**src/rtl/uart_pkg.sv**
```systemverilog
// Shared definitions for the UART packet transmitter.
//
// Contents:
//   uart_state_e           - character-level FSM state encoding
//   DEFAULT_REG_SIZE       - default bytes per packet
//   DEFAULT_UART_BIT_WIDTH - default data bits per character
//   DEFAULT_CLKS_PER_BIT   - default clk cycles per UART bit
//
// Optional feature macro: UART_PARITY_EN (adds the PARITY state).
package uart_pkg;

    typedef enum logic [2:0] {
        ST_IDLE   = 3'd0,
        ST_START  = 3'd1,
        ST_DATA   = 3'd2,
`ifdef UART_PARITY_EN
        ST_PARITY = 3'd3,
`endif
        ST_STOP   = 3'd4
    } uart_state_e;

    localparam int DEFAULT_REG_SIZE       = 28;
    localparam int DEFAULT_UART_BIT_WIDTH = 8;
    localparam int DEFAULT_CLKS_PER_BIT   = 868;

endpackage

```
**src/rtl/uart_byte_tx.sv**
```systemverilog
// Single-character UART transmitter.
//
// Sends start bit (0), data bits LSB first, optional even-parity bit,
// then stop bit (1). Each bit lasts CLKS_PER_BIT cycles.
//
// Ports:
//   clk         - system clock (rising edge)
//   n_rst       - asynchronous active-low reset
//   valid_i     - a character is offered on data_i
//   data_i      - character to send
//   ready_o     - character accepted this cycle if valid_i is high
//                 (in IDLE, or in the final stop-bit cycle so characters
//                 chain without an idle gap)
//   char_done_o - final cycle of the stop bit
//   tx_o        - serial line, registered, idle high
//
// Optional feature macro: UART_PARITY_EN (even parity after data bits).
module uart_byte_tx
    import uart_pkg::*;
#(
    parameter int UART_BIT_WIDTH = DEFAULT_UART_BIT_WIDTH,
    parameter int CLKS_PER_BIT   = DEFAULT_CLKS_PER_BIT
) (
    input  logic                      clk,
    input  logic                      n_rst,
    input  logic                      valid_i,
    input  logic [UART_BIT_WIDTH-1:0] data_i,
    output logic                      ready_o,
    output logic                      char_done_o,
    output logic                      tx_o
);

    localparam int BAUD_W = $clog2(CLKS_PER_BIT);
    localparam int BIT_W  = (UART_BIT_WIDTH > 1) ? $clog2(UART_BIT_WIDTH) : 1;
    localparam logic [BAUD_W-1:0] BAUD_LAST = BAUD_W'(CLKS_PER_BIT - 1);
    localparam logic [BIT_W-1:0]  BIT_LAST  = BIT_W'(UART_BIT_WIDTH - 1);

    uart_state_e               state_q, state_d;
    logic [BAUD_W-1:0]         baud_q, baud_d;
    logic [BIT_W-1:0]          bit_q, bit_d;
    logic [BIT_W-1:0]          bit_inc;
    logic [UART_BIT_WIDTH-1:0] data_q, data_d;
    logic                      tx_q, tx_d;
    logic                      baud_last;

    assign baud_last   = (baud_q == BAUD_LAST);
    assign bit_inc     = bit_q + 1'b1;
    assign ready_o     = (state_q == ST_IDLE) || ((state_q == ST_STOP) && baud_last);
    assign char_done_o = (state_q == ST_STOP) && baud_last;
    assign tx_o        = tx_q;

    always_comb begin
        state_d = state_q;
        baud_d  = baud_q;
        bit_d   = bit_q;
        data_d  = data_q;
        tx_d    = tx_q;

        // Baud counter runs in every active state and wraps at each bit
        // boundary, so a bit transition always coincides with baud_last.
        if (state_q != ST_IDLE) begin
            baud_d = baud_last ? '0 : baud_q + 1'b1;
        end

        // tx_d is the value the line takes in the *next* bit, so every
        // transition loads the first level of the state being entered.
        case (state_q)
            ST_IDLE: begin
                tx_d   = 1'b1;
                baud_d = '0;
                if (valid_i) begin
                    state_d = ST_START;
                    data_d  = data_i;
                    tx_d    = 1'b0;
                end
            end
            ST_START: begin
                if (baud_last) begin
                    state_d = ST_DATA;
                    bit_d   = '0;
                    tx_d    = data_q[0];
                end
            end
            ST_DATA: begin
                if (baud_last) begin
                    if (bit_q == BIT_LAST) begin
`ifdef UART_PARITY_EN
                        state_d = ST_PARITY;
                        tx_d    = ^data_q;
`else
                        state_d = ST_STOP;
                        tx_d    = 1'b1;
`endif
                    end else begin
                        bit_d = bit_inc;
                        tx_d  = data_q[bit_inc];
                    end
                end
            end
`ifdef UART_PARITY_EN
            ST_PARITY: begin
                if (baud_last) begin
                    state_d = ST_STOP;
                    tx_d    = 1'b1;
                end
            end
`endif
            ST_STOP: begin
                if (baud_last) begin
                    if (valid_i) begin
                        state_d = ST_START;
                        data_d  = data_i;
                        tx_d    = 1'b0;
                    end else begin
                        state_d = ST_IDLE;
                        tx_d    = 1'b1;
                    end
                end
            end
            default: begin
                state_d = ST_IDLE;
                baud_d  = '0;
                tx_d    = 1'b1;
            end
        endcase
    end

    always_ff @(posedge clk or negedge n_rst) begin
        if (!n_rst) begin
            state_q <= ST_IDLE;
            baud_q  <= '0;
            bit_q   <= '0;
            data_q  <= '0;
            tx_q    <= 1'b1;
        end else begin
            state_q <= state_d;
            baud_q  <= baud_d;
            bit_q   <= bit_d;
            data_q  <= data_d;
            tx_q    <= tx_d;
        end
    end

endmodule

```
**src/rtl/uart_packet_tx.sv**
```systemverilog
// UART packet transmitter: sends REG_SIZE characters back-to-back from a
// snapshot of iDataReg taken when iStart is accepted.
//
// Ports:
//   clk      - system clock (rising edge)
//   n_rst    - asynchronous active-low reset; aborts any packet in flight
//   iStart   - one-cycle request to send the current packet
//   iDataReg - packet bytes, index 0 sent first
//   oTx      - serial line, idle high
//   oBusy    - packet in flight (cycle after acceptance to last stop cycle)
//   oDone    - one-cycle pulse in the first idle cycle after a packet
//   oDropCnt - saturating count of iStart requests ignored while busy
//
// Optional feature macro: UART_PARITY_EN (even parity bit per character).
module uart_packet_tx
    import uart_pkg::*;
#(
    parameter int REG_SIZE       = DEFAULT_REG_SIZE,
    parameter int UART_BIT_WIDTH = DEFAULT_UART_BIT_WIDTH,
    parameter int CLKS_PER_BIT   = DEFAULT_CLKS_PER_BIT
) (
    input  logic                      clk,
    input  logic                      n_rst,
    input  logic                      iStart,
    input  logic [UART_BIT_WIDTH-1:0] iDataReg [REG_SIZE],
    output logic                      oTx,
    output logic                      oBusy,
    output logic                      oDone,
    output logic [15:0]               oDropCnt
);

    localparam int IDX_W = $clog2(REG_SIZE + 1);
    localparam logic [IDX_W-1:0] IDX_LAST = IDX_W'(REG_SIZE - 1);

    logic [UART_BIT_WIDTH-1:0] snap_q [REG_SIZE];
    logic [IDX_W-1:0]          idx_q, idx_d;
    logic [IDX_W-1:0]          idx_next;
    logic                      busy_q, busy_d;
    logic                      done_q, done_d;
    logic [15:0]               drop_q, drop_d;

    logic                      accept;
    logic                      last_byte;
    logic                      byte_valid;
    logic [UART_BIT_WIDTH-1:0] byte_data;
    logic [UART_BIT_WIDTH-1:0] next_byte;
    logic                      byte_ready;
    logic                      char_done;

    assign accept    = iStart && !busy_q;
    assign last_byte = (idx_q == IDX_LAST);
    assign idx_next  = idx_q + 1'b1;

    // Byte 0 is taken straight from iDataReg so the start bit goes out in
    // the cycle right after acceptance; later bytes come from the snapshot.
    // While busy the next byte is always offered; the character
    // transmitter only consumes it at the end of the current stop bit.
    assign byte_valid = accept || (busy_q && !last_byte);
    assign byte_data  = accept ? iDataReg[0] : next_byte;

    always_comb begin
        next_byte = '0;
        for (int i = 0; i < REG_SIZE; i++) begin
            if (idx_next == IDX_W'(i)) begin
                next_byte = snap_q[i];
            end
        end
    end

    always_comb begin
        idx_d  = idx_q;
        busy_d = busy_q;
        done_d = 1'b0;
        drop_d = drop_q;

        if (accept) begin
            idx_d  = '0;
            busy_d = 1'b1;
        end else if (busy_q) begin
            if (byte_ready && !last_byte) begin
                idx_d = idx_next;
            end
            if (char_done && last_byte) begin
                busy_d = 1'b0;
                done_d = 1'b1;
            end
        end

        if (iStart && busy_q && (drop_q != 16'hFFFF)) begin
            drop_d = drop_q + 16'd1;
        end
    end

    always_ff @(posedge clk or negedge n_rst) begin
        if (!n_rst) begin
            for (int i = 0; i < REG_SIZE; i++) begin
                snap_q[i] <= '0;
            end
            idx_q  <= '0;
            busy_q <= 1'b0;
            done_q <= 1'b0;
            drop_q <= '0;
        end else begin
            if (accept) begin
                for (int i = 0; i < REG_SIZE; i++) begin
                    snap_q[i] <= iDataReg[i];
                end
            end
            idx_q  <= idx_d;
            busy_q <= busy_d;
            done_q <= done_d;
            drop_q <= drop_d;
        end
    end

    uart_byte_tx #(
        .UART_BIT_WIDTH (UART_BIT_WIDTH),
        .CLKS_PER_BIT   (CLKS_PER_BIT)
    ) u_byte_tx (
        .clk         (clk),
        .n_rst       (n_rst),
        .valid_i     (byte_valid),
        .data_i      (byte_data),
        .ready_o     (byte_ready),
        .char_done_o (char_done),
        .tx_o        (oTx)
    );

    assign oBusy    = busy_q;
    assign oDone    = done_q;
    assign oDropCnt = drop_q;

endmodule

```
**config.mk**
```make
export PLATFORM = asap7
export DESIGN_NAME = uart_packet_tx
export DESIGN_NICKNAME = d
export VERILOG_FILES = /design/src/rtl/uart_pkg.sv /design/src/rtl/uart_byte_tx.sv /design/src/rtl/uart_packet_tx.sv
export SDC_FILE = /design/constraint.sdc
export NUM_CORES = 1
export LEC_CHECK = 0
export ABC_AREA = 1
export BUFFER_PORTS_ARGS = -buffer_cell BUFx3_ASAP7_75t_R
export CORE_MARGIN = 1.5
export CORE_UTILIZATION = 62
export CORNER = TC
export CTS_BUF_LIST = BUFx16f_ASAP7_75t_R
export CTS_CLUSTER_DIAMETER = 30
export DETAILED_ROUTE_END_ITERATION = 6
export PLACE_DENSITY = 0.84
export SLEW_MARGIN = 20
export SYNTH_ARGS = -nofsm -noshare
export SYNTH_HDL_FRONTEND = slang
export SYNTH_SLANG_ARGS = --single-unit
```
**constraint.sdc**
```tcl
# times in ps, capacitances in fF
create_clock -name clk -period 590 [get_ports clk]
set_input_delay 59 -clock clk [delete_from_list [all_inputs] [get_ports clk]]
set_output_delay 59 -clock clk [all_outputs]
set_load 1 [all_outputs]
```
After elaboration in Yosys (flattened, before gate mapping)
Cells that the tools add are included.

Add/sub/neg operators: 4. $lt $le $gt $ge: 1. Eq/ne operators: 41. Muxes and demuxes: 63. Reductions and logical operators: 24.

Operator list (number): 8-bit two-way mux (31); 5-bit == test (second input constant) (13); 5-bit by 4-bit == test with 1-bit output (second input constant) (8); 10-bit two-way mux (3); 3-bit two-way mux (8); 5-bit by 3-bit == test with 1-bit output (second input constant) (4); 16-bit by 1-bit adder with 16-bit output (second input constant) (1); 16-bit != test (second input constant) (1); 8-bit one-hot mux with 2 select lines (1); 5-bit two-way mux (3); 1-bit two-way mux (13); 3-bit one-hot mux with 4 select lines (1); 10-bit by 1-bit adder with 10-bit output (second input constant) (1); 10-bit == test (second input constant) (1); 5-bit by 2-bit == test with 1-bit output (second input constant) (2); 2-bit by 1-bit != test with 1-bit output (second input constant) (5); 2-bit nonzero test (4); 1-bit logical AND (7); 3-bit == test (second input constant) (2); 3-bit one-hot mux with 2 select lines (1); 5-bit by 1-bit adder with 5-bit output (second input constant) (1); 5-bit by 1-bit == test with 1-bit output (second input constant) (1); 5-bit logical NOT (1); 5-bit AND reduction (1); other kinds (15) (19).

Register bits after elaboration: 272. Output and inout port bits: 19.

Logic depth before layout (Yosys ltp)
Gate-level depths: netlist (run 1).

Word-level depth: 34. Mapped depth: 16. Mapped depth without buffers: 15.

Hierarchy
A second synthesis (run 1) with hierarchy kept.

Cell total of the unflattened synthesis: 1460. Area, all modules: 210.914 um^2.

By module, submodules not included: uart_packet_tx (times used 1, cells each 1274, area each 185.093 um^2); uart_byte_tx (times used 1, cells each 186, area each 25.821 um^2).

Least setup slack after synthesis (run 1)
Ideal clock, no wire load.

Path kind: register -> register. Start: register drop_q[0] (netlist: oDropCnt[0]). End: register drop_q[14] (netlist: oDropCnt[14]). Arrival time: 367.3 ps. Data required time: 571.1 ps. Setup slack: 203.9 ps. Stages on the path, launching flop included: 15. Path through: DFFASRHQNx1 -> INVx3 -> NAND2x2 -> NOR2x1 -> NAND2x2 -> NOR2x2 -> AND3x4 -> NAND2x2 -> NOR2x2 -> AND3x4 -> NAND2x2 -> OR3x2 -> NAND2x2 -> NOR3x1 -> XOR2x2.

Longest elaborated chain between the ends: 2. Elaborated cells between the ends (all ways): 3. Classes of those cells: 1 x add/sub; 1 x eq/ne; 1 x reduce/logical.

Ends and longest elaborated chain: start, declared (line uart_packet_tx.sv:40) `logic [15:0] drop_q, drop_d;`; start signal, assigned (line uart_packet_tx.sv:112) `drop_q <= drop_d;`; parallel branches: the longest is 2 deep, another holds 16-bit by 1-bit adder with 16-bit output.

Several ways; the timed one is not identified. A chain may end at the register's enable or synchronous reset.

Final worst setup path (run 1)
Start: register idx_q[2]. End: register u_byte_tx.data_q[6].

Longest elaborated chain between the ends: 34. Elaborated cells between the ends (all ways): 65. Classes of those cells: 1 x add/sub; 28 x eq/ne; 32 x mux; 4 x reduce/logical.

Ends and longest elaborated chain: start, declared (line uart_packet_tx.sv:36) `logic [IDX_W-1:0] idx_q, idx_d;`; start signal, assigned (line uart_packet_tx.sv:109) `idx_q <= idx_d;`; 5-bit by 1-bit adder with 5-bit output (line uart_packet_tx.sv:52) `assign idx_next = idx_q + 1'b1;`; 5-bit logical NOT (line uart_packet_tx.sv:64) `if (idx_next == IDX_W'(i)) begin`; 8-bit two-way mux (28 in series) (line uart_packet_tx.sv:64); 8-bit two-way mux (line uart_packet_tx.sv:59) `assign byte_data = accept ? iDataReg[0] : next_byte;`; 8-bit two-way mux * (line uart_byte_tx.sv:71, uart_byte_tx.sv:110); 8-bit two-way mux (line uart_byte_tx.sv:109) `if (baud_last) begin`; 8-bit one-hot mux with 2 select lines * (line uart_byte_tx.sv:67) `case (state_q)`; end signal, assigned (line uart_byte_tx.sv:139) `data_q <= data_d;`; end, declared (line uart_byte_tx.sv:42) `logic [UART_BIT_WIDTH-1:0] data_q, data_d;`.

Mark *: on every way between the ends. The rest lies on a longest branch, timed or not. The select of a mux whose other input is x is not followed.

==> results of run 1 <==
-- cells in the mapped netlist (all sizes together), types with 18 or more instances --
cell type,n,area [sq um]
AND2,24,2.10
AND3,138,12.3
AND5,27,3.15
AO21,263,23.0
AOI21,29,3.38
BUF,87,6.47
DFFASRHQN,272,103
INV,189,8.38
NAND2,78,7.12
NOR2,167,14.8
OA21,33,3.37
OAI21,20,2.33
OR2,20,1.75
OR3,18,1.59
-- state kept, by name (all words and copies together) (netlist names), 3 cells and up --
signal / flops
u_byte_tx.baud_q: 10
idx_q: 5
u_byte_tx.data_q: 8
snap_q: 224
u_byte_tx.bit_q: 3
u_byte_tx.state_q: 3
oDropCnt: 16
-- worst max-delay path, cell delays in order (launching register included) --
cell and delay, ps:
DFFASRHQNx1 115, INVx2 51, NAND2x1 58, NOR2x1 36
NOR2x1 25, INVx2 13, NAND2x1 38, AND4x1 42
AND4x1 33, NAND2x1 12, AOI21x1 14, AOI21x1 13
OAI21x1 15, AOI21x1 11
-- layout by cell type, fill, tap and decap left out, types with 7 or more instances in the layout --
master	Yosys	layout
AO21x1	263	263
AND2x2	24	24
NOR2x1	164	164
AOI21x1	29	29
OR3x1	17	17
OA21x2	33	33
NOR3x1	7	7
OR2x2	20	20
OAI21x1	20	20
TIEHIx1	1	272
BUFx3	1	250
DFFASRHQNx1	272	272
NAND3x1	12	12
AND3x1	136	136
AOI22x1	12	12
AND4x1	12	12
AND5x1	27	27
INVx2	6	9
BUFx16f	0	17
NAND2x1	73	73
INVx1	182	183
-- layer usage --
layer	wire length, um	vias up	GRT usage
M1	-	5515	-
M2	1640	8313	0.310
M3	2420	1476	0.256
M4	795	189	0.0454
M5	238	2	0.0368
M6	4	0	0
M7	0	-	0
-- cell families (layout without fill, tap and decap cells) --
family          count (synthesis)  in the layout
xor+xnor                        6              6
flops                         272            272
other cells                     1            272
buf+inv                       276            478
simple gates                  510            510
compound gates                394            394
-- path summary, 6_finish.rpt --
path                                            end  slack, ps  cells past startpoint
worst max register to register  u_byte_tx.data_q[6]        103                     13
max in group asynchronous               snap_q[218]        369                      4
worst min-delay path                    snap_q[113]         -1                      2
worst min register to register          oDropCnt[3]         59                      1
min in group asynchronous       u_byte_tx.baud_q[9]          6                      2
worst max-delay path            u_byte_tx.data_q[6]        103                     13
-- where the power goes --
| group | switching (mW) | total [mW] | internal, mW |
|---|---|---|---|
| combinational | 0.0570 | 0.113 | 0.0559 |
| clock | 0.199 | 0.406 | 0.206 |
| sequential | 0.00692 | 0.397 | 0.391 |
-- area by class of cell --
class,instances,area share
multi-input combinational,910,0.358
tie,272,0.0483
clock buffer,17,0.0221
sequential,272,0.418
inverter,189,0.0341
timing repair buffer,261,0.0986
clock inverter,11,0.00503
tap,134,0.0159
-- what timing repair did --
action | in CTS | in global routing
setup buffers | 0 | 0
hold endpoints to repair | 0 | 27
hold buffers | 0 | 1
==> summary.md, run 1 <==
| Metric | Value |
|---|---|
| Gpl congestion | between 0.6 and 0.7 |
| Post-DP Area | 238 sq um |
| Die area | roughly 450 sq um |
| Critical Path RT | between 600 and 700 ps |
| CTS tree | built |
| Fillers | 1,620 |
| Post-synthesis compound-gate area fraction | 0.191 |
| Chip height | 21.2 um |
| RSZ-0062 raised after global routing | false |
| Simple-Gate Fraction of Synth Area | 0.232 |
| Finished Cell Area | 247 sq um |
| DRT iter0 DRCs | slightly below 700 |
| GRT Resource Usage Total | 0.132 |
| Setup crit start | idx_q[2] |
| Drt wl/cell | 2.47 um |
| Largest net degree at the start of global routing | 124 |
| Pleak | approximately 210 nW |
| Final Power | 0.916 mW |
| Min-delay worst type | in2reg |
| Yosys warning count | 1 |
| Final nets | 2,149 |
| Total grt overflow | 0 |
| Critical path class | reg2reg |
| Dpl cells | 2,034 |
| HPWL after DPL | 3850 um |
| First-pass GRT wire length | 7690 um |
| Footprint of the multi-input gates | 88.2 sq um |
| Yosys cell types | 41 |
| Worst Tran Pin Value | 249 ps |
| Clock Pin Slew Worst Setup and Hold Paths | about 24 ps |
| Adder-cell share of the synthesized area | 0 |
| MaxCap Viol Count | 0 |
| Cells after synthesis | approximately 1,500 |
| Final ANT Viol Nets | 0 |
| Clk Latency, worst-skew pair | 75 ps |
| Vias in the first global route | 13,600 |
| Drt first pass iters | 4 |
| Post-synth ARST share | 1.00 |
| Setup Slack @ Placement | 118 ps |
| CTS HTree Levels | 1 |
| CP max FO | 19 |
| Post-cts sizing count | 0 |
| CTS max path bufs | 3 |
| DR vias | 15,500 |
| Max Freq | 2050 MHz |
| Main combinational cell family by area after synthesis | simple AND/OR/NAND/NOR gates |
| Die width | 21.2 um |
| Synth Flop Type | DFFASRHQNx1 |
| Failing checks | negative hold slack |
| Synth Cell Area | ~210 sq um |
| Slew Limit Fails | 0 |
| Hold WS | -1.15 ps |
| Yosys reg bits | about 270 |
| CP Launch Type | flop |
| DR vias/cell | 7.50 |
| Final setup TNS | 0 ps |
| Reg2reg start | idx_q[2] |
| Min-Delay Startpoint | iDataReg[113] |
| Core ar. | 329 sq um |
| TritonCTS Buffers | 16 |
| Post-synthesis average cell area | around 0.14 sq um |
| # diodes | 0 |
| Final hold viol count | 3 |
| Clock Skew | a little over 10 ps |
| Crit path capture type | flop |
| Io pins | ~250 |
| XOR/XNOR share of the synthesized area | 0.00474 |
| Slew HR | 0.223 |
| Status | complete, but fails checks |
| Post-route insts no fill | 2,066 |
| Seq. cell area | 103 sq um |
| PortBufs | approximately 250 |
| Power density cells | 3720 nW/um^2 |
| Row cnt | 67 |
| Peak supply drop | 2300 uV |
| Root Driver | BUFx16f |
| Fin worst setup slack | 103 ps |
| Final period util | 0.825 |
| Setup violations, final | 0 |
| Post-Route WL | 5100 um |
| Initial Utilization | 0.626 |
| Layout Utilization | 0.749 |
| Final min period | between 400 and 500 ps |
| Drt drc | 0 |
| Sequential fraction of the synthesis area | 0.500 |
| Clk sinks | around 270 |
| Layout area overhead | 19.6% |
| Critical Path AT | between 500 and 600 ps |
| Layout cell share with drive strength beyond 1 | 0.207 |
Note: power is estimated with default switching activity, not from simulation.
==> run 2: changes to the inputs <==
--- a/config.mk
+++ b/config.mk
@@ -5,15 +5,15 @@
 export SDC_FILE = /design/constraint.sdc
 export NUM_CORES = 1
 export LEC_CHECK = 0
-export ABC_AREA = 1
+export ABC_AREA = 0
 export BUFFER_PORTS_ARGS = -buffer_cell BUFx3_ASAP7_75t_R
 export CORE_MARGIN = 1.5
-export CORE_UTILIZATION = 62
+export CORE_UTILIZATION = 58
 export CORNER = TC
 export CTS_BUF_LIST = BUFx16f_ASAP7_75t_R
 export CTS_CLUSTER_DIAMETER = 30
 export DETAILED_ROUTE_END_ITERATION = 6
-export PLACE_DENSITY = 0.84
+export PLACE_DENSITY = 0.8
 export SLEW_MARGIN = 20
 export SYNTH_ARGS = -nofsm -noshare
 export SYNTH_HDL_FRONTEND = slang
==> constraint.sdc (replaced) <==
# times in ps, capacitances in fF
create_clock -name clk -period 505 [get_ports clk]
set_input_delay 50.5 -clock clk [delete_from_list [all_inputs] [get_ports clk]]
set_output_delay 50.5 -clock clk [all_outputs]
set_load 1 [all_outputs]
==> run 2 against run 1 <==
Compared with the run above: the run now ends clean; sequential share of layout area down 0.89 points; register-to-register slack worse by 34 ps; worst hold slack better by 5.3 ps; critical endpoint unchanged; highest routed layer is now M7.
==> summary.md, run 2 <==
| Metric | Value |
|---|---|
| Largest Register | snap_q |
| Clock Pin Slew Worst Setup and Hold Paths | 18 ps (-5 ps) |
| Commonest cells after routing, fill and taps aside | DFFASRHQNx1, TIEHIx1, BUFx3 |
| Hold buffer count at cts | 210 (+210) |
| Number of flip-flops under the largest register name | 224 (unchanged) |
| Layout area overhead | 28.8% |
| Critical Path AT | 485 ps (-68 ps) |
| Drt drc | 0 (unchanged) |
| Worst Tran Pin Value | 153 ps (-95.8 ps) |
| Setup violations, final | 0 (unchanged) |
| Final period util | 0.862 (+0.0371) |
| Final nets | 2,161 (+0.56%) |
| Status | finished, final reports clean |
| Largest net degree at the start of global routing | 157 (+27%) |
| Sequential fraction of the synthesis area | 0.527 (+0.0273) |
| GRT Resource Usage Total | 0.133 (+0.00114) |
| CTS tree | built |
| Io pins | 246 (unchanged) |
| Gpl congestion | 0.593 (-6.7%) |
| Post-synthesis average cell area | 0.156 sq um (+11%) |
| First-pass GRT wire length | 7780 um (+1.3%) |
| HPWL after DPL | 3720 um (-3.3%) |
| Min-delay worst type | in2async |
| Clk Latency, worst-skew pair | 73 ps (-2 ps) |
| Most instantiated cells after synthesis | DFFASRHQNx1, AO21x1, NOR2x1 |
| Post-cts sizing count | 0 (unchanged) |
| Crit path capture type | flop |
| Setup Slack @ Placement | 83.1 ps (-35.3 ps) |
| Final min period | 435 ps (-51.4 ps) |
| Drt wl/cell | 2.52 um (+2.1%) |
| Clk sinks | 272 (unchanged) |
| MaxCap Viol Count | 0 (unchanged) |
| Synth Flop Type | DFFASRHQNx1 |
| Post-CTS Setup Bufs | 0 (unchanged) |
| Yosys warning count | 1 (unchanged) |
| Synth top area cells | DFFASRHQNx1, AO21x1, NOR2x1, OA22x2, BUFx2 |
| Final ANT Viol Nets | 0 (unchanged) |
| Peak supply drop | 3170 uV (+38%) |
| Power density cells | 7740 nW/um^2 (+110%) |
| # diodes | 0 (unchanged) |
| Synth Cell Area | 196 sq um (-5.2%) |
| Row cnt | 67 (unchanged) |
| Max Freq | 2300 MHz (+12%) |
| Critical path class | reg2reg |
| Total grt overflow | 0 (unchanged) |
| DRT iter0 DRCs | 626 (-9.1%) |
| DR vias | 15,600 (+0.60%) |
| Clock Skew | 7.30 ps (-2.98 ps) |
| Yosys cell types | 39 (-4.9%) |
| Cells after synthesis | 1,250 (-14%) |
| Core ar. | 331 sq um (+0.59%) |
| Final setup TNS | 0 ps (unchanged) |
| PortBufs | 245 (unchanged) |
| DR vias/cell | 7.51 (about the same) |
| Die area | 456 sq um (+1.2%) |
| CP Launch Type | flop |
| Initial Utilization | 0.590 (-0.0360) |
| Most frequent cell after synthesis | DFFASRHQNx1 |
| Fillers | 1,550 (-4.3%) |
| Final hold viol count | 0 (-3) |
| Layout cell share with drive strength beyond 1 | 0.348 (+0.141) |
| Slew HR | 0.522 (+0.299) |
| Post-synth top area share | 0.527 (+0.0273) |
| Fin worst setup slack | 69.5 ps (-33.6 ps) |
| Root Driver | BUFx16f |
| Vias in the first global route | 14,000 (+3.2%) |
| CTS max path bufs | 3 (unchanged) |
| CP max FO | 10 (-9) |
| Pleak | 182 nW (-12%) |
| Drt first pass iters | 6 (+2) |
| Final Power | 1.95 mW (+110%) |
| Post-DP Area | 228 sq um (-4.5%) |
| Slew Limit Fails | 0 (unchanged) |
| Post-Route WL | 5230 um (+2.6%) |
| Yosys reg bits | 272 (unchanged) |
| TritonCTS Buffers | 16 (unchanged) |
| Critical Path RT | 554 ps (-101 ps) |
| Post-synth top area cell | DFFASRHQNx1 |
| CTS HTree Levels | 1 (unchanged) |
| Chip height | 21.4 um (+0.58%) |
| Die width | 21.4 um (+0.58%) |
| RSZ-0062 raised after global routing | false |
| Finished Cell Area | 252 sq um (+2.2%) |
| Post-synth ARST share | 1.00 (unchanged) |
[run 2: cell type report]
cell class	count	area [sq um]	share of cell area
Inverter	53	2.36	0.00938
Timing Repair Buffer	480	41.0	0.163
Multi-Input combinational cell	839	83.5	0.332
Clock buffer	17	5.45	0.0216
Tie cell	272	11.9	0.0472
Clock inverter	10	0.627	0.00249
Sequential cell	272	103	0.409
Tap cell	134	3.91	0.0155
[run 2: worst paths after layout]
check	slack, ps	cells past startpoint	from	endpoint
max in group asynchronous	386	3	n_rst	snap_q[140]
hold reg to reg	57	1	u_byte_tx.data_q[4]	u_byte_tx.data_q[4]
setup reg to reg	70	8	idx_q[0]	u_byte_tx.data_q[6]
hold / removal	4	2	n_rst	oDropCnt[14]
setup / recovery	70	8	idx_q[0]	u_byte_tx.data_q[6]
min in group clk	7	3	iDataReg[219]	snap_q[219]
[run 2: cell families (layout without fill, tap and decap cells)]
kind of cell | after synthesis | in the layout | share of synthesized area
xor gates and xnor gates | 15 | 15 | 0.0123
buffers and inverters | 138 | 560 | 0.0452
and+or+nand+nor | 411 | 411 | 0.192
AOI/OAI and AO/OA | 413 | 413 | 0.223
DFF | 272 | 272 | 0.527
other | 1 | 272 | 0.000224
[run 2: critical path: stages (launching register included)]
cell,delay (ps)
DFFASRHQNx1,92
BUFx3,42
INVx1,33
OR5x1,89
OA211x2,65
OA211x2,36
AND3x1,17
AO21x1,22
OAI21x1,13
[run 2: stage by stage]
stage | hold slack (ps) | instances | utilization
2_1_floorplan | 23.8 | 1521 | -
3_3_place_gp | 57.3 | 1828 | 0.688
3_5_place_dp | 57.7 | 1828 | 0.688
4_1_cts | 0.136 | 2065 | 0.753
5_1_grt | 1.12 | 2077 | 0.761
6_report | 4.14 | 2077 | 0.761
[run 2: metal layers]
metal / up-vias / track usage / wire length, um
M7: - / 0 / 1
M6: 2 / 0 / 0
M5: 2 / 0.0368 / 235
M4: 201 / 0.0326 / 776
M3: 1482 / 0.270 / 2570
M2: 8415 / 0.311 / 1650
M1: 5486 / - / -
[run 2: report_power, final]
part / switching (mW) / total [mW] / leakage, nW / internal, mW
clock network: 0.227 / 0.465 / 9.29 / 0.238
logic: 0.337 / 0.717 / 124 / 0.380
registers: 0.105 / 0.767 / 48.0 / 0.662
total: 0.668 / 1.95 / 182 / 1.28
==> run 3: changes to the inputs <==
--- a/config.mk
+++ b/config.mk
@@ -17,4 +17,6 @@
 export SLEW_MARGIN = 20
 export SYNTH_ARGS = -nofsm -noshare
 export SYNTH_HDL_FRONTEND = slang
+export SYNTH_HIERARCHICAL = 1
+export SYNTH_MINIMUM_KEEP_SIZE = 0
 export SYNTH_SLANG_ARGS = --single-unit
==> run 3 against run 2 <==
Compared with the run above: sequential power is 29% lower; non-clock buffer count is 9 lower; die area is 0.12% lower; count of clock-buffer cells in the layout stayed put; register-to-register slack worse by 17 ps; critical path type unchanged; largest cell class unchanged.
==> summary.md, run 3 <==
| Metric | Value |
|---|---|
| Chip height | 21.3 um (about the same) |
| DR vias | 15,500 (-0.36%) |
| DR vias/cell | 7.48 (-0.31%) |
| CP max FO | 16 (+6) |
| CP cell instances | INVx1 > AND3x1 > NAND2x1 > OAI22x1 > OR4x1 > OR5x1 > AO32x1 > AND3x1 > AO21x1 |
| Min-delay worst type | in2reg |
| Number of flip-flops under the largest register name | 224 (unchanged) |
| Largest net degree at the start of global routing | 137 (-13%) |
| Status | finished, final reports clean |
| Gpl congestion | 0.643 (+8.4%) |
| Crit path capture type | flop |
| CTS max path bufs | 3 (unchanged) |
| Layout area overhead | 28.4% |
| Post-CTS Setup Bufs | 0 (unchanged) |
| DRT iter0 DRCs | 693 (+11%) |
| CP Launch Type | flop |
| MaxCap Viol Count | 0 (unchanged) |
| Clk Latency, worst-skew pair | 71 ps (-2 ps) |
| Critical Path AT | 513 ps (+29 ps) |
| Layout cell share with drive strength beyond 1 | 0.343 (-0.00497) |
| Total grt overflow | 0 (unchanged) |
| Synth top area cells | DFFASRHQNx1, AO21x1, NOR2x1, OA22x2, BUFx2 |
| Die width | 21.3 um (about the same) |
| Core ar. | 331 sq um (unchanged) |
| CTS HTree Levels | 1 (unchanged) |
| Clk sinks | 272 (unchanged) |
| Max stage delay on crit path | 108 ps (+16 ps) |
| Cells after synthesis | 1,254 (+0.32%) |
| Yosys warning count | 33 (+32) |
| Max Freq | 2210 MHz (-3.8%) |
| Clock Pin Slew Worst Setup and Hold Paths | 17 ps (-2 ps) |
| Final period util | 0.897 (+0.0342) |
| Hold WS | 2.67 ps (-1.47 ps) |
| Die area | 456 sq um (-0.12%) |
| Io pins | 246 (unchanged) |
| Peak supply drop | 2550 uV (-19%) |
| Drt wl/cell | 2.58 um (+2.4%) |
| Drt first pass iters | 4 (-2) |
| # diodes | 0 (unchanged) |
| PortBufs | 245 (unchanged) |
| Drt drc | 0 (unchanged) |
| GRT Resource Usage Total | 0.137 (+0.00413) |
| Sequential fraction of the synthesis area | 0.528 (+0.000748) |
| Pleak | 219 nW (+21%) |
| Yosys cell types | 39 (unchanged) |
| Crit-path most repeated cell | AND3x1 |
| Commonest cells after routing, fill and taps aside | DFFASRHQNx1, TIEHIx1, BUFx3 |
| Root Driver | BUFx16f |
| RSZ-0062 raised after global routing | false |
| Final setup TNS | 0 ps (unchanged) |
| Critical Path RT | 566 ps (+11 ps) |
| Yosys reg bits | 272 (unchanged) |
| Synth Cell Area | 195 sq um (-0.14%) |
| Post-Route WL | 5360 um (+2.4%) |
| Most frequent cell after synthesis | DFFASRHQNx1 |
| Final ANT Viol Nets | 0 (unchanged) |
| Slew Limit Fails | 0 (unchanged) |
| Worst Tran Pin Value | 301 ps (+149 ps) |
| Post-cts sizing count | 0 (unchanged) |
| Critical path class | reg2reg |
| First-pass GRT wire length | 7930 um (+1.9%) |
| Final hold viol count | 0 (unchanged) |
| CTS tree | built |
| Setup violations, final | 0 (unchanged) |
| Final min period | 453 ps (+17.3 ps) |
| Final nets | 2,160 (-0.046%) |
| HPWL after DPL | 3890 um (+4.5%) |
| TritonCTS Buffers | 16 (unchanged) |
| Row cnt | 67 (unchanged) |
| Synth Flop Type | DFFASRHQNx1 |
| Clock Skew | 6.90 ps (-0.407 ps) |
| Vias in the first global route | 14,000 (+0.16%) |
| Power density cells | 4650 nW/um^2 (-40%) |
| Post-route insts no fill | 2,076 (-0.048%) |
| Slew HR | 0.0580 (-0.464) |
| Post-synth ARST share | 1.00 (unchanged) |
| Hold buffer count at cts | 201 (-4.3%) |
| Post-synth top area share | 0.528 (+0.000748) |
| Largest Register | snap_q |
| Dpl cells | 1,840 (+0.66%) |
| Worst path slowest cell | DFFASRHQNx1 |
| Most instantiated cells after synthesis | DFFASRHQNx1, AO21x1, NOR2x1 |
| Post-synth top area cell | DFFASRHQNx1 |
| Post-synthesis average cell area | 0.156 sq um (-0.46%) |
| Initial Utilization | 0.590 (-0.000836) |
-- run 3: cell types whose count changed in the layout (fill, tap and decap cells not counted), moves of 9 or more --
cell and change:
AND3x1 +13, BUFx2 -10, OR2x2 -9, NAND2x1 +14
OA21x2 -9, OA22x2 +20, AO21x1 -10
-- run 3: logic make-up after synthesis --
family | synth area share
and+or+nand+nor | 0.195
AOI/OAI and AO/OA | 0.218
buffers and inverters | 0.0440
xor gates and xnor gates | 0.0149
other | 0.000448
DFF | 0.528
-- run 3: per-stage QoR --
| step | instance area [sq um] | utilization | power [mW] | setup WS, ps |
|---|---|---|---|---|
| after floorplan | 207 | - | 0.606 | 124 |
| final | 251 | 0.757 | 1.17 | 52.3 |
| after global routing | 251 | 0.757 | 1.19 | 48.6 |
| after CTS | 249 | 0.753 | 1.17 | 63.2 |
| after detailed placement | 228 | 0.690 | 0.682 | 72.1 |
| after global placement | 228 | 0.690 | 0.680 | 82.1 |
-- run 3: layout make-up --
class	count	area, sq um
tie	272	11.9
fill	1494	80.5
multi-input combinational	843	83.5
sequential	272	103
timing repair buffer	471	39.4
tap	134	3.91
clock buffer	17	5.45
clock inverter	10	0.904
inverter	57	2.55
-- run 3: metal layers --
layer	wire, um	up-vias	part of all wire	GRT usage
M7	0	-	0	0
M6	0	0	0	0
M5	257	0	0.048	0.0391
M4	815	201	0.15	0.0459
M3	2610	1518	0.49	0.278
M2	1670	8356	0.31	0.309
M1	-	5457	-	-
-- run 3: final timing paths --
check                               from             endpoint  slack [ps]  depth (start not counted)
max                             idx_q[2]  u_byte_tx/data_q[1]          52                          9
min                        iDataReg[171]          snap_q[171]           3                          2
max reg2reg                     idx_q[2]  u_byte_tx/data_q[1]          52                          9
min reg2reg                  snap_q[222]          snap_q[222]          59                          1
max in group asynchronous          n_rst            snap_q[8]         367                          4
min in group asynchronous          n_rst          snap_q[125]          15                          3
-- run 3: report_power, final --
part           switching (mW)  leakage [nW]  total (mW)  internal (mW)
Sequential             0.0127          53.5       0.547          0.534
Clock                   0.228          9.40       0.468          0.239
Combinational          0.0663           156       0.152         0.0860
-- run 3: critical path, delay by kind of cell (launching register included) --
family	cells	cell delay, ps
simple gates	5	199
flops	1	108
compound gates	3	80
buf+inv	1	52
